==> src/rtl/char_rotator_ctrl_if.sv <==
// char_rotator_ctrl_if: control, message-write and display-window signals of the character rotator
interface char_rotator_ctrl_if;
  logic       start, stop, pause, dir, wr_en;
  logic [2:0] wr_addr;
  logic [1:0] wr_data;
  logic       wr_ack, running, tick;
  logic [1:0] code2, code1, code0;
  logic [2:0] offset;
  modport master (
    output start, stop, pause, dir, wr_en, wr_addr, wr_data,
    input  wr_ack, code2, code1, code0, offset, running, tick
  );
  modport slave (
    input  start, stop, pause, dir, wr_en, wr_addr, wr_data,
    output wr_ack, code2, code1, code0, offset, running, tick
  );
endinterface

==> src/rtl/char_rotator_ctrl.sv <==
// char_rotator_ctrl: rotates a three-character window through an 8-slot message buffer on a programmable timebase
module char_rotator_ctrl #(
  parameter int TICK_DIV = 50_000_000,
  parameter int MSG_LEN  = 5
) (
  input logic               clk,
  input logic               rst,
  char_rotator_ctrl_if.slave s
);
  localparam int PW = $clog2(TICK_DIV);
  localparam logic [PW-1:0] PMAX = PW'(TICK_DIV - 1);
  localparam logic [2:0] LAST = 3'(MSG_LEN - 1);
  typedef enum logic [1:0] {IDLE, RUN, PAUSE} state_t;
  state_t        state, state_n;
  logic [PW-1:0] presc, presc_n;
  logic [2:0]    offset, offset_n, o1, o2;
  logic [1:0]    msg [8];
  logic          accept, tick, wr_ack;
  always_comb begin
    tick     = state == RUN && !s.pause && !s.stop && presc == PMAX;
    accept   = state == IDLE && s.wr_en && s.wr_addr <= LAST;
    state_n  = s.stop ? IDLE
             : state == IDLE ? (s.start ? RUN : IDLE)
             : (s.pause ? PAUSE : RUN);
    presc_n  = (s.stop || state == IDLE) ? '0
             : (state == RUN && !s.pause) ? (tick ? '0 : presc + 1'b1)
             : presc;
    offset_n = s.stop ? '0
             : !tick ? offset
             : s.dir ? (offset == '0 ? LAST : offset - 1'b1)
             : (offset == LAST ? '0 : offset + 1'b1);
    o1       = offset == LAST ? '0 : offset + 1'b1;
    o2       = o1 == LAST ? '0 : o1 + 1'b1;
  end
  always_ff @(posedge clk) begin
    if (rst) begin
      state  <= IDLE;
      presc  <= '0;
      offset <= '0;
      wr_ack <= 1'b0;
      for (int i = 0; i < 8; i++) msg[i] <= i < 3 ? 2'(i) : 2'b11;
    end else begin
      state  <= state_n;
      presc  <= presc_n;
      offset <= offset_n;
      wr_ack <= accept;
      if (accept) msg[s.wr_addr] <= s.wr_data;
    end
  end
  assign s.code2   = msg[offset];
  assign s.code1   = msg[o1];
  assign s.code0   = msg[o2];
  assign s.offset  = offset;
  assign s.running = state != IDLE;
  assign s.tick    = tick;
  assign s.wr_ack  = wr_ack;
endmodule

==> src/flat_wrapper.sv <==
// flat-port wrapper written by rule: the top's interface ports become plain ports
module char_rotator_ctrl_flat 
#(
  parameter int TICK_DIV = 50_000_000,
  parameter int MSG_LEN  = 5
)
  (clk, rst, s_start, s_stop, s_pause, s_dir, s_wr_en, s_wr_addr, s_wr_data, s_wr_ack, s_code2, s_code1, s_code0, s_offset, s_running, s_tick);
  char_rotator_ctrl_if s_i ();
  input logic clk;
  input logic rst;
  input wire logic [$bits(s_i.start)-1:0] s_start;
  input wire logic [$bits(s_i.stop)-1:0] s_stop;
  input wire logic [$bits(s_i.pause)-1:0] s_pause;
  input wire logic [$bits(s_i.dir)-1:0] s_dir;
  input wire logic [$bits(s_i.wr_en)-1:0] s_wr_en;
  input wire logic [$bits(s_i.wr_addr)-1:0] s_wr_addr;
  input wire logic [$bits(s_i.wr_data)-1:0] s_wr_data;
  output wire logic [$bits(s_i.wr_ack)-1:0] s_wr_ack;
  output wire logic [$bits(s_i.code2)-1:0] s_code2;
  output wire logic [$bits(s_i.code1)-1:0] s_code1;
  output wire logic [$bits(s_i.code0)-1:0] s_code0;
  output wire logic [$bits(s_i.offset)-1:0] s_offset;
  output wire logic [$bits(s_i.running)-1:0] s_running;
  output wire logic [$bits(s_i.tick)-1:0] s_tick;
  assign s_i.start = s_start;
  assign s_i.stop = s_stop;
  assign s_i.pause = s_pause;
  assign s_i.dir = s_dir;
  assign s_i.wr_en = s_wr_en;
  assign s_i.wr_addr = s_wr_addr;
  assign s_i.wr_data = s_wr_data;
  assign s_wr_ack = s_i.wr_ack;
  assign s_code2 = s_i.code2;
  assign s_code1 = s_i.code1;
  assign s_code0 = s_i.code0;
  assign s_offset = s_i.offset;
  assign s_running = s_i.running;
  assign s_tick = s_i.tick;
  char_rotator_ctrl #(.TICK_DIV(TICK_DIV), .MSG_LEN(MSG_LEN)) u_core (.clk(clk), .rst(rst), .s(s_i));
endmodule
==> config.mk <==
export PLATFORM = ihp-sg13g2
export DESIGN_NAME = char_rotator_ctrl_flat
export DESIGN_NICKNAME = d
export VERILOG_FILES = /design/src/rtl/char_rotator_ctrl_if.sv /design/src/rtl/char_rotator_ctrl.sv /design/src/flat_wrapper.sv
export SDC_FILE = /design/constraint.sdc
export NUM_CORES = 1
export LEC_CHECK = 0
export BUFFER_PORTS_ARGS = -buffer_cell sg13g2_buf_1
export CAP_MARGIN = 20
export CORE_AREA = 18 18 131 134
export CTS_BUF_LIST = sg13g2_buf_16
export CTS_CLUSTER_DIAMETER = 80
export DETAILED_ROUTE_END_ITERATION = 16
export DIE_AREA = 0 0 149 152
export PLACE_DENSITY = 0.64
export SYNTH_ARGS = -nofsm -noshare
export SYNTH_HDL_FRONTEND = slang
export SYNTH_SLANG_ARGS = --single-unit
==> constraint.sdc <==
create_clock -name clk -period 1.4 [get_ports clk]
set_clock_uncertainty 0.05 [all_clocks]
set_input_delay 0.21 -clock clk [delete_from_list [all_inputs] [get_ports clk]]
set_output_delay 0.21 -clock clk [all_outputs]
set_load 0.03 [all_outputs]
==> impl_metrics.toml, run 1 <==
[run_status]
status = "completed"

[timing]
finalSetupViolations = 0
fin_crit_sh_pct = 96.8
final-hold-violation-count = 0
slew_headroom_pct = 90.5
fmaxAchievable_mhz = 738
tightest_slew_ns = 0.239
drv_fanout = 0
setup_tns_ns = 0
drv_slew = 0
rsz0062_at_grt = "true"
min_period_ns = 1.35

[layout]
nFillCells = 762
final_area_mm2 = 0.00621
drive_gt1_share_pct = 7.73
area_growth_pct = 25.2
diodes = 0
final_cells = 440
final_nets = 451

[worst_hold_path]
worstHoldPathType = "input pin to flip-flop"
worstHoldStart = "s_wr_data[0]"

[global_route]
grt_pass1_vias = 2583
track_usage_pct = 5.73
grt_overflow = 0
grt_max_degree = 9
grt_first_pass_wirelength_um = 15100
use_metal2_pct = 14.8
grt_util_metal4_pct = 0.0396
busiest_layer = "Metal2"
grtUsagemetal3_pct = 8.69
antenna_found_initial = 0

[die]
dieArea_mm2 = 0.0226
initial_core_util_pct = 39.0
num_rows = 30
io_pins = 24
n_tap_cell = 0
core_area_mm2 = 0.0127
die_x_um = 149
die_y_um = 152

[worst_setup_path]
crit_path_start = "u_core.presc[19]"
r2r_start = "u_core.presc[0]"
critical-path-top-delay-family = "simple AND/OR/NAND/NOR gates"
cp_slowest_stage_delay_ns = 0.25
critical_path_arrival_ns = 1.09
cp.required_ns = 1.14
slowest_stage = "dfrbpq_1"
crit_top_cell = "nor4_2"
cp-end-kind = "output port"
crit_type = "flip-flop to output port"
crit_buf_inv = 2
path_cells = "inv_1, nor4_2, nand3_1, nor4_2, buf_2"
start_kind = "flip-flop"
r2r_slack_ns = 0.11
crit_path_max_fanout = 7

[drt]
antenna_left = 0
post_drt_via_cell_ratio = 5.72
route.detailed.drc = 0
drtIter0Drc = 248
vias = 2517
drt-pass1-iter-count = 4
totalWireLength_um = 9210
wl_per_cell_um = 20.9

[synthesis]
ys_top_cells_by_area = "dfrbpq_1 44%, nor2_1 6.3%, o21ai_1 5.1%"
ys_seq_area_share_pct = 44.4
ys_top_cells_by_count = "45 x dfrbpq_1, 43 x nor2_1, 30 x nand2_1"
synth_area_mm2 = 0.00496
avgSynthCellArea_um2 = 15.1
synth_largest_area_cell = "dfrbpq_1"
synth_cells = 329
yosys_warnings = 1
yosysTopAreaCellShare_pct = 44.4
ys_types = 30
synth_most_common_cell = "dfrbpq_1"
synth_flop_cell = "dfrbpq_1"
ys_ff_latch = 45

[pwr]
powerDensity_mw_per_mm2 = 510
ir_worst_vdd_v = 0.00717
p_leak_nw = 432
finalPower_mw = 3.17

[clock_tree]
clkTransAtPathRegs_ns = 0.02
cts_root_buffer = "buf_16"
h-tree-depth = 3
insertion_delay_ns = 0.16
cts_buffers = 9
cts_tree = "done"
cts_sinks = 45
cts_max_path_buffers = 2

[place]
numPortBuffers = 23
post-place-cells = 417
dpl.hpwl_um = 7240
place_area_mm2 = 0.00561
gp_congestion = 0.448

[flow_run]
cap_viol_max_count = 0
[final timing paths]
check | endpoint | depth (start not counted)
worst min-delay path | u_core.msg[0][0] | 3
worst max-delay path | s_tick | 5
worst max register to register | u_core.presc[16] | 8
worst min register to register | u_core.presc[23] | 2
[cell families (layout without fill, tap and decap cells)]
group	after synthesis	count (layout)	share of synthesized area, %
AO/OA/AOI/OAI	50	50	10.0
XOR/XNOR	21	21	6.14
buffers and inverters	34	101	4.24
flip-flops	45	45	44.4
multiplexers	8	8	3.73
other	1	45	0.146
AND/OR/NAND/NOR	170	170	31.3
[layout by cell type (no fill, tap or decap), types with 5 or more instances in the layout]
| cell type | synthesis | final |
|---|---|---|
| nor2_1 | 43 | 43 |
| nand3_1 | 14 | 14 |
| o21ai_1 | 28 | 28 |
| dfrbpq_2 | 0 | 5 |
| tiehi | 1 | 45 |
| nor3_1 | 13 | 13 |
| a22oi_1 | 5 | 5 |
| and2_1 | 8 | 8 |
| xnor2_1 | 16 | 16 |
| inv_1 | 21 | 22 |
| nand2_1 | 30 | 29 |
| nor4_2 | 1 | 7 |
| nor4_1 | 12 | 6 |
| dfrbpq_1 | 45 | 40 |
| a21oi_1 | 9 | 9 |
| buf_16 | 0 | 9 |
| buf_2 | 1 | 6 |
| xor2_1 | 5 | 5 |
| buf_1 | 12 | 61 |
| mux2_1 | 6 | 6 |
| nand2b_1 | 9 | 8 |
| nand4_1 | 16 | 16 |
| or4_1 | 9 | 9 |
[routing by layer]
metal	part of all wire (%)	vias up	wire (um)
Metal1	-	1375	-
Metal2	56	1102	5150
Metal3	42	40	3820
Metal4	2.5	0	234
Metal5	0	-	0
[flip-flops by register name, indices dropped and copies added (netlist names), named ones only]
name	cells
u_core.presc	26
u_core.state	2
u_core.msg	10
u_core.s.offset	3
u_core.s.wr_ack	1
[layout make-up]
type                       count  area, um2  share of cell area [%]
sequential                    45       2210                    35.6
clock buffer                   9        408                    6.57
timing repair buffer          68        512                    8.23
multi-input combinational    249       2620                    42.2
clock inverter                 3       16.3                   0.263
inverter                      21        118                    1.90
tie                           45        327                    5.26
[power breakdown]
group          total [mW]  internal [mW]  switching (mW)
Combinational      0.0870         0.0268          0.0602
Sequential           1.74           1.73         0.00705
Clock                1.34          0.939           0.400
[worst reg2reg max path: stages, from the launching register on]
cell      delay (ns)
dfrbpq_2        0.20
and3_2          0.16
nand3_1         0.14
buf_1           0.10
buf_1           0.07
buf_1           0.10
nor4_1          0.18
xnor2_1         0.13
nor2_1          0.05
[metrics by stage]
stage	hold slack (ns)	setup slack, ns	util, %
detailed placement	0.238	0.0611	44.1
CTS	0.173	0.000296	47.8
floorplan	0.212	0.00757	-
finish	0.189	0.0451	48.8
global placement	0.224	0.107	44.1
global route	0.191	-0.0408	48.8
[timing repair]
action                     in CTS  in global routing
setup buffers                   2                  9
pin swaps                       2                  8
resized for setup               7                 13
setup endpoints to repair       4                 21
hold buffers                    0                  0
(Power assumes the default switching activity.)
==> run 2: changes to the inputs <==
- CORE_AREA: 18 18 131 134 -> 18 18 153 156
- DIE_AREA: 0 0 149 152 -> 0 0 171 174
- PLACE_DENSITY: 0.64 -> 0.5
==> run 2 against run 1 <==
  * Clock power about the same
  * Maximum frequency down 0.74%
  * Cell area up 1.1%
  * Combinational power down 0.9%
  * Cell count up 3.2%
  * Worst hold slack worse by 0.0071 ns
  * Via count up 1.7%
  * Critical path type unchanged
  * Critical endpoint unchanged
==> impl_metrics.toml, run 2 (synthesis results as in run 1) <==
[layout]
final_nets = 465
layout_commonest_cell = "buf_1"
diodes = 0
layout_common_cells = "75 x buf_1, 45 x tiehi, 43 x nor2_1, 40 x dfrbpq_1, 29 x nand2_1"
largest_registers = "u_core.presc (26), u_core.msg (10), u_core.s.offset (3)"
area_growth_pct = 26.5
largest_register_ff_count = 26
final_cells = 454
drive_gt1_share_pct = 5.95
top_register = "u_core.presc"

[pwr]
powerDensity_mw_per_mm2 = 506
ir_worst_vdd_v = 0.0177
p_leak_nw = 767

[timing]
fin_crit_sh_pct = 97.5
fmaxAchievable_mhz = 733
slew_headroom_pct = 85.6
drv_slew = 0
finalSetupViolations = 0
final-hold-violation-count = 0
tightest_slew_ns = 0.361
setup_ws_ns = 0.0350
drv_fanout = 0
min_period_ns = 1.37
rsz0062_at_grt = "true"
whs_ns = 0.182
setup_tns_ns = 0

[run_status]
status = "completed"

[clock_tree]
cts_buffers = 9
clkTransAtPathRegs_ns = 0.02
postCtsHoldBufs = 0
h-tree-depth = 3
cts_tree = "done"
cts_max_path_buffers = 2
insertion_delay_ns = 0.16
cts_root_buffer = "buf_16"
cts_sinks = 45

[drt]
post_drt_via_cell_ratio = 5.64
vias = 2559
totalWireLength_um = 10000
route.detailed.drc = 0
drtIter0Drc = 114
wl_per_cell_um = 22.1
antenna_left = 0
drt-pass1-iter-count = 4

[global_route]
grt_util_metal4_pct = 0
use_metal2_pct = 11.3
antenna_found_initial = 0
grt_first_pass_wirelength_um = 15900
grt_overflow = 0
track_usage_pct = 4.63
grt_max_degree = 9
busiest_layer = "Metal2"
grt_pass1_vias = 2608
grtUsagemetal3_pct = 7.52

[worst_setup_path]
r2r_start = "u_core.presc[1]"
r2r_slack_ns = 0.03
start_kind = "flip-flop"
cp.required_ns = 1.14
cp-end-kind = "output port"
critical_path_arrival_ns = 1.11
reg2reg_depth = 15
crit_path_max_fanout = 4
r2r_end = "u_core.presc[1]"
crit_type = "flip-flop to output port"

[place]
dpl.hpwl_um = 7650
numPortBuffers = 23
post-place-cells = 418
preCtsSetupSlack_ns = 0.0255
gp_congestion = 0.449

[die]
n_tap_cell = 0
die_y_um = 174
num_rows = 36
io_pins = 24
dieArea_mm2 = 0.0298
die_x_um = 171
initial_core_util_pct = 27.1
core_area_mm2 = 0.0183

[worst_hold_path]
worstHoldPathType = "input pin to flip-flop"
holdPathStages = 3
worstHoldStart = "s_start"
hold_path_end = "u_core.state[0]"

[flow_run]
cap_viol_max_count = 0
==> run 2: worst max-delay path by stage <==
stage | start | cells after the start | to | slack (ns)
3_3_place_gp | u_core.presc[4] | 7 | u_core.presc[12] | 0.08
2_1_floorplan | u_core.s.offset[2] | 5 | s_code0[1] | 0.008
5_1_grt | u_core.presc[1] | 5 | s_tick | -0.08
6_report | u_core.presc[1] | 5 | s_tick | 0.03
3_5_place_dp | u_core.presc[4] | 7 | u_core.presc[12] | 0.03
4_1_cts | u_core.presc[1] | 5 | s_tick | 0.003
==> run 2: final cells by class <==
type	instances	area, um2
fill	1231	12000
inverter	21	116
sequential	45	2210
tie	45	327
clock buffer	9	408
clock inverter	3	16.3
timing repair buffer	82	628
multi-input combinational	249	2570
==> run 2: what timing repair did <==
action                                  in CTS  in global routing
resized for setup                            7                  9
endpoints found under the setup margin       3                 19
pin swaps                                    2                 12
setup buffers                                0                 24
endpoints found under the hold margin        0                  0
==> run 2: routing by layer <==
layer	wire, um	up-vias
Metal2	5480	1130
Metal3	4370	36
Metal5	0	-
Metal1	-	1393
Metal4	177	0
==> run 2: metrics by stage <==
step	power, mW	utilization [%]	area, um2
after floorplan	1.81	-	5280
after global placement	1.84	30.8	5620
after detailed placement	1.84	30.8	5620
after CTS	3.21	33.2	6070
after global routing	3.27	34.3	6280
final	3.18	34.3	6280
==> run 2: worst max-delay path, stage by stage, from the launching register on <==
cell and delay (ns):
dfrbpq_2 0.20, and3_1 0.13, nand3_1 0.14, or3_1 0.19, nor4_2 0.13, buf_2 0.15
==> run 2: power breakdown <==
group | internal [mW] | switching (mW)
clock network | 0.940 | 0.411
logic | 0.0262 | 0.0599
registers | 1.73 | 0.00754
total | 2.70 | 0.478
==> run 3: changes to the inputs <==
- CORE_AREA: 18 18 153 156 -> 18 18 123 126
- DIE_AREA: 0 0 171 174 -> 0 0 141 144
- PLACE_DENSITY: 0.5 -> 0.72
==> run 3 against run 2 <==
  * Via count down 1.6%
  * Sequential share of layout area up 0.91 points
  * Register-to-register slack better by 0.06 ns
  * Non-clock buffer count down 29
  * Core utilization up 21 points
  * Power down 0.25%
  * Combinational power up 2%
  * Clock power about the same
  * Largest power group unchanged
==> impl_metrics.toml, run 3 (synthesis results as in run 1) <==
[global_route]
grt_pass1_vias = 2459
grt_max_degree = 9
antenna_found_initial = 0
grt_overflow = 0
track_usage_pct = 6.21
grt_first_pass_wirelength_um = 14400

[die]
core_area_mm2 = 0.0111
dieArea_mm2 = 0.0203
initial_core_util_pct = 44.8
num_rows = 28
die_x_um = 141
die_y_um = 144
io_pins = 24
n_tap_cell = 0

[worst_setup_path]
cp-endpoint = "s_tick"
r2r_end = "u_core.presc[22]"
cp.required_ns = 1.14
reg2reg_depth = 6
crit_path_max_fanout = 3
crit_path_start = "u_core.presc[2]"
cp-end-kind = "output port"
crit_type = "flip-flop to output port"
start_kind = "flip-flop"
r2r_start = "u_core.presc[5]"
r2r_slack_ns = 0.09
critical_path_arrival_ns = 1.08

[timing]
fmaxAchievable_mhz = 745
slew_headroom_pct = 91.1
finalSetupViolations = 0
final-hold-violation-count = 0
rsz0062_at_grt = "true"
setup_ws_ns = 0.0575
drv_slew = 0
drv_fanout = 0
fin_crit_sh_pct = 95.9
min_period_ns = 1.34
tightest_slew_ns = 0.223

[layout]
diodes = 0
largest_register_ff_count = 26
top_register = "u_core.presc"
layout_commonest_cell = "tiehi"
fin_util_pct = 55.3
multi_input_area_mm2 = 0.00262
final_nets = 436
largest_registers = "u_core.presc (26), u_core.msg (10), u_core.s.offset (3)"
drive_gt1_share_pct = 8.24
layout_common_cells = "45 x tiehi, 43 x nor2_1, 42 x buf_1, 40 x dfrbpq_1, 30 x nand2_1"
nFillCells = 612
final_area_mm2 = 0.00612
area_growth_pct = 23.3
regArea_mm2 = 0.00221

[clock_tree]
postCtsHoldBufs = 0
h-tree-depth = 3
cts_sinks = 45
clkTransAtPathRegs_ns = 0.02
cts_max_path_buffers = 2
cts_tree = "done"
cts_root_buffer = "buf_16"
cts_buffers = 9
insertion_delay_ns = 0.16

[drt]
wl_metal2_um = 4920
drt-pass1-iter-count = 4
wl_per_cell_um = 21.0
vias = 2518
route.detailed.drc = 0
antenna_left = 0
post_drt_via_cell_ratio = 5.92
route.metal3.wl_um = 3740
drtIter0Drc = 238
totalWireLength_um = 8930
wl_metal4_um = 270

[flow_run]
cap_viol_max_count = 0

[pwr]
finalPower_mw = 3.17
powerDensity_mw_per_mm2 = 518
p_leak_nw = 339
ir_worst_vdd_v = 0.00645

[place]
dpl.hpwl_um = 6810
preCtsSetupSlack_ns = 0.0555
numPortBuffers = 23
gp_congestion = 0.456
place_area_mm2 = 0.00556

[worst_hold_path]
worstHoldPathType = "input pin to flip-flop"
worstHoldStart = "s_wr_data[0]"

[run_status]
status = "completed"
[run 3: through the flow]
step,hold slack [ns],setup TNS (ns),instances
5_1_grt,0.174,-0.0399,425
6_report,0.182,0,425
2_1_floorplan,0.212,0,373
3_5_place_dp,0.233,0,410
4_1_cts,0.169,0,422
3_3_place_gp,0.223,0,410
[run 3: where the power goes]
| group | switching [mW] | internal, mW |
|---|---|---|
| clock network | 0.402 | 0.939 |
| registers | 0.00700 | 1.73 |
| logic | 0.0599 | 0.0275 |
[run 3: critical path, cell delays in order, from the launching register on]
cell,delay (ns)
dfrbpq_1,0.20
and3_1,0.14
nand3_1,0.15
or3_1,0.18
nor4_2,0.10
buf_2,0.15
[run 3: what timing repair did]
item | CTS | global route
hold endpoints to repair | 0 | 0
setup endpoints to repair | 3 | 23
pin swaps | 1 | 6
resized for setup | 6 | 17
setup buffers | 0 | 3
gates cloned | 0 | 0
[run 3: final cells by class]
class	instances	share of cell area, %
Clock inverter	3	0.267
Tie cell	45	5.33
Inverter	21	1.96
Clock buffer	9	6.67
Multi-Input combinational cell	249	42.7
Sequential cell	45	36.2
Timing Repair Buffer	53	6.88
[run 3: worst min-delay path by stage]
stage | slack (ns) | to | cells after the start
floorplan | 0.21 | u_core.presc[23] | 2
global placement | 0.22 | u_core.presc[23] | 2
detailed placement | 0.23 | u_core.presc[23] | 2
CTS | 0.17 | u_core.msg[0][0] | 3
global route | 0.17 | u_core.msg[0][0] | 3
finish | 0.18 | u_core.msg[0][0] | 3
[run 3: metal layers]
metal | GRT usage [%] | vias up | share of wire [%]
Metal3 | 9.39 | 61 | 42
Metal5 | 0 | - | 0
Metal4 | 0 | 0 | 3.0
Metal1 | - | 1341 | -
Metal2 | 16.2 | 1116 | 55
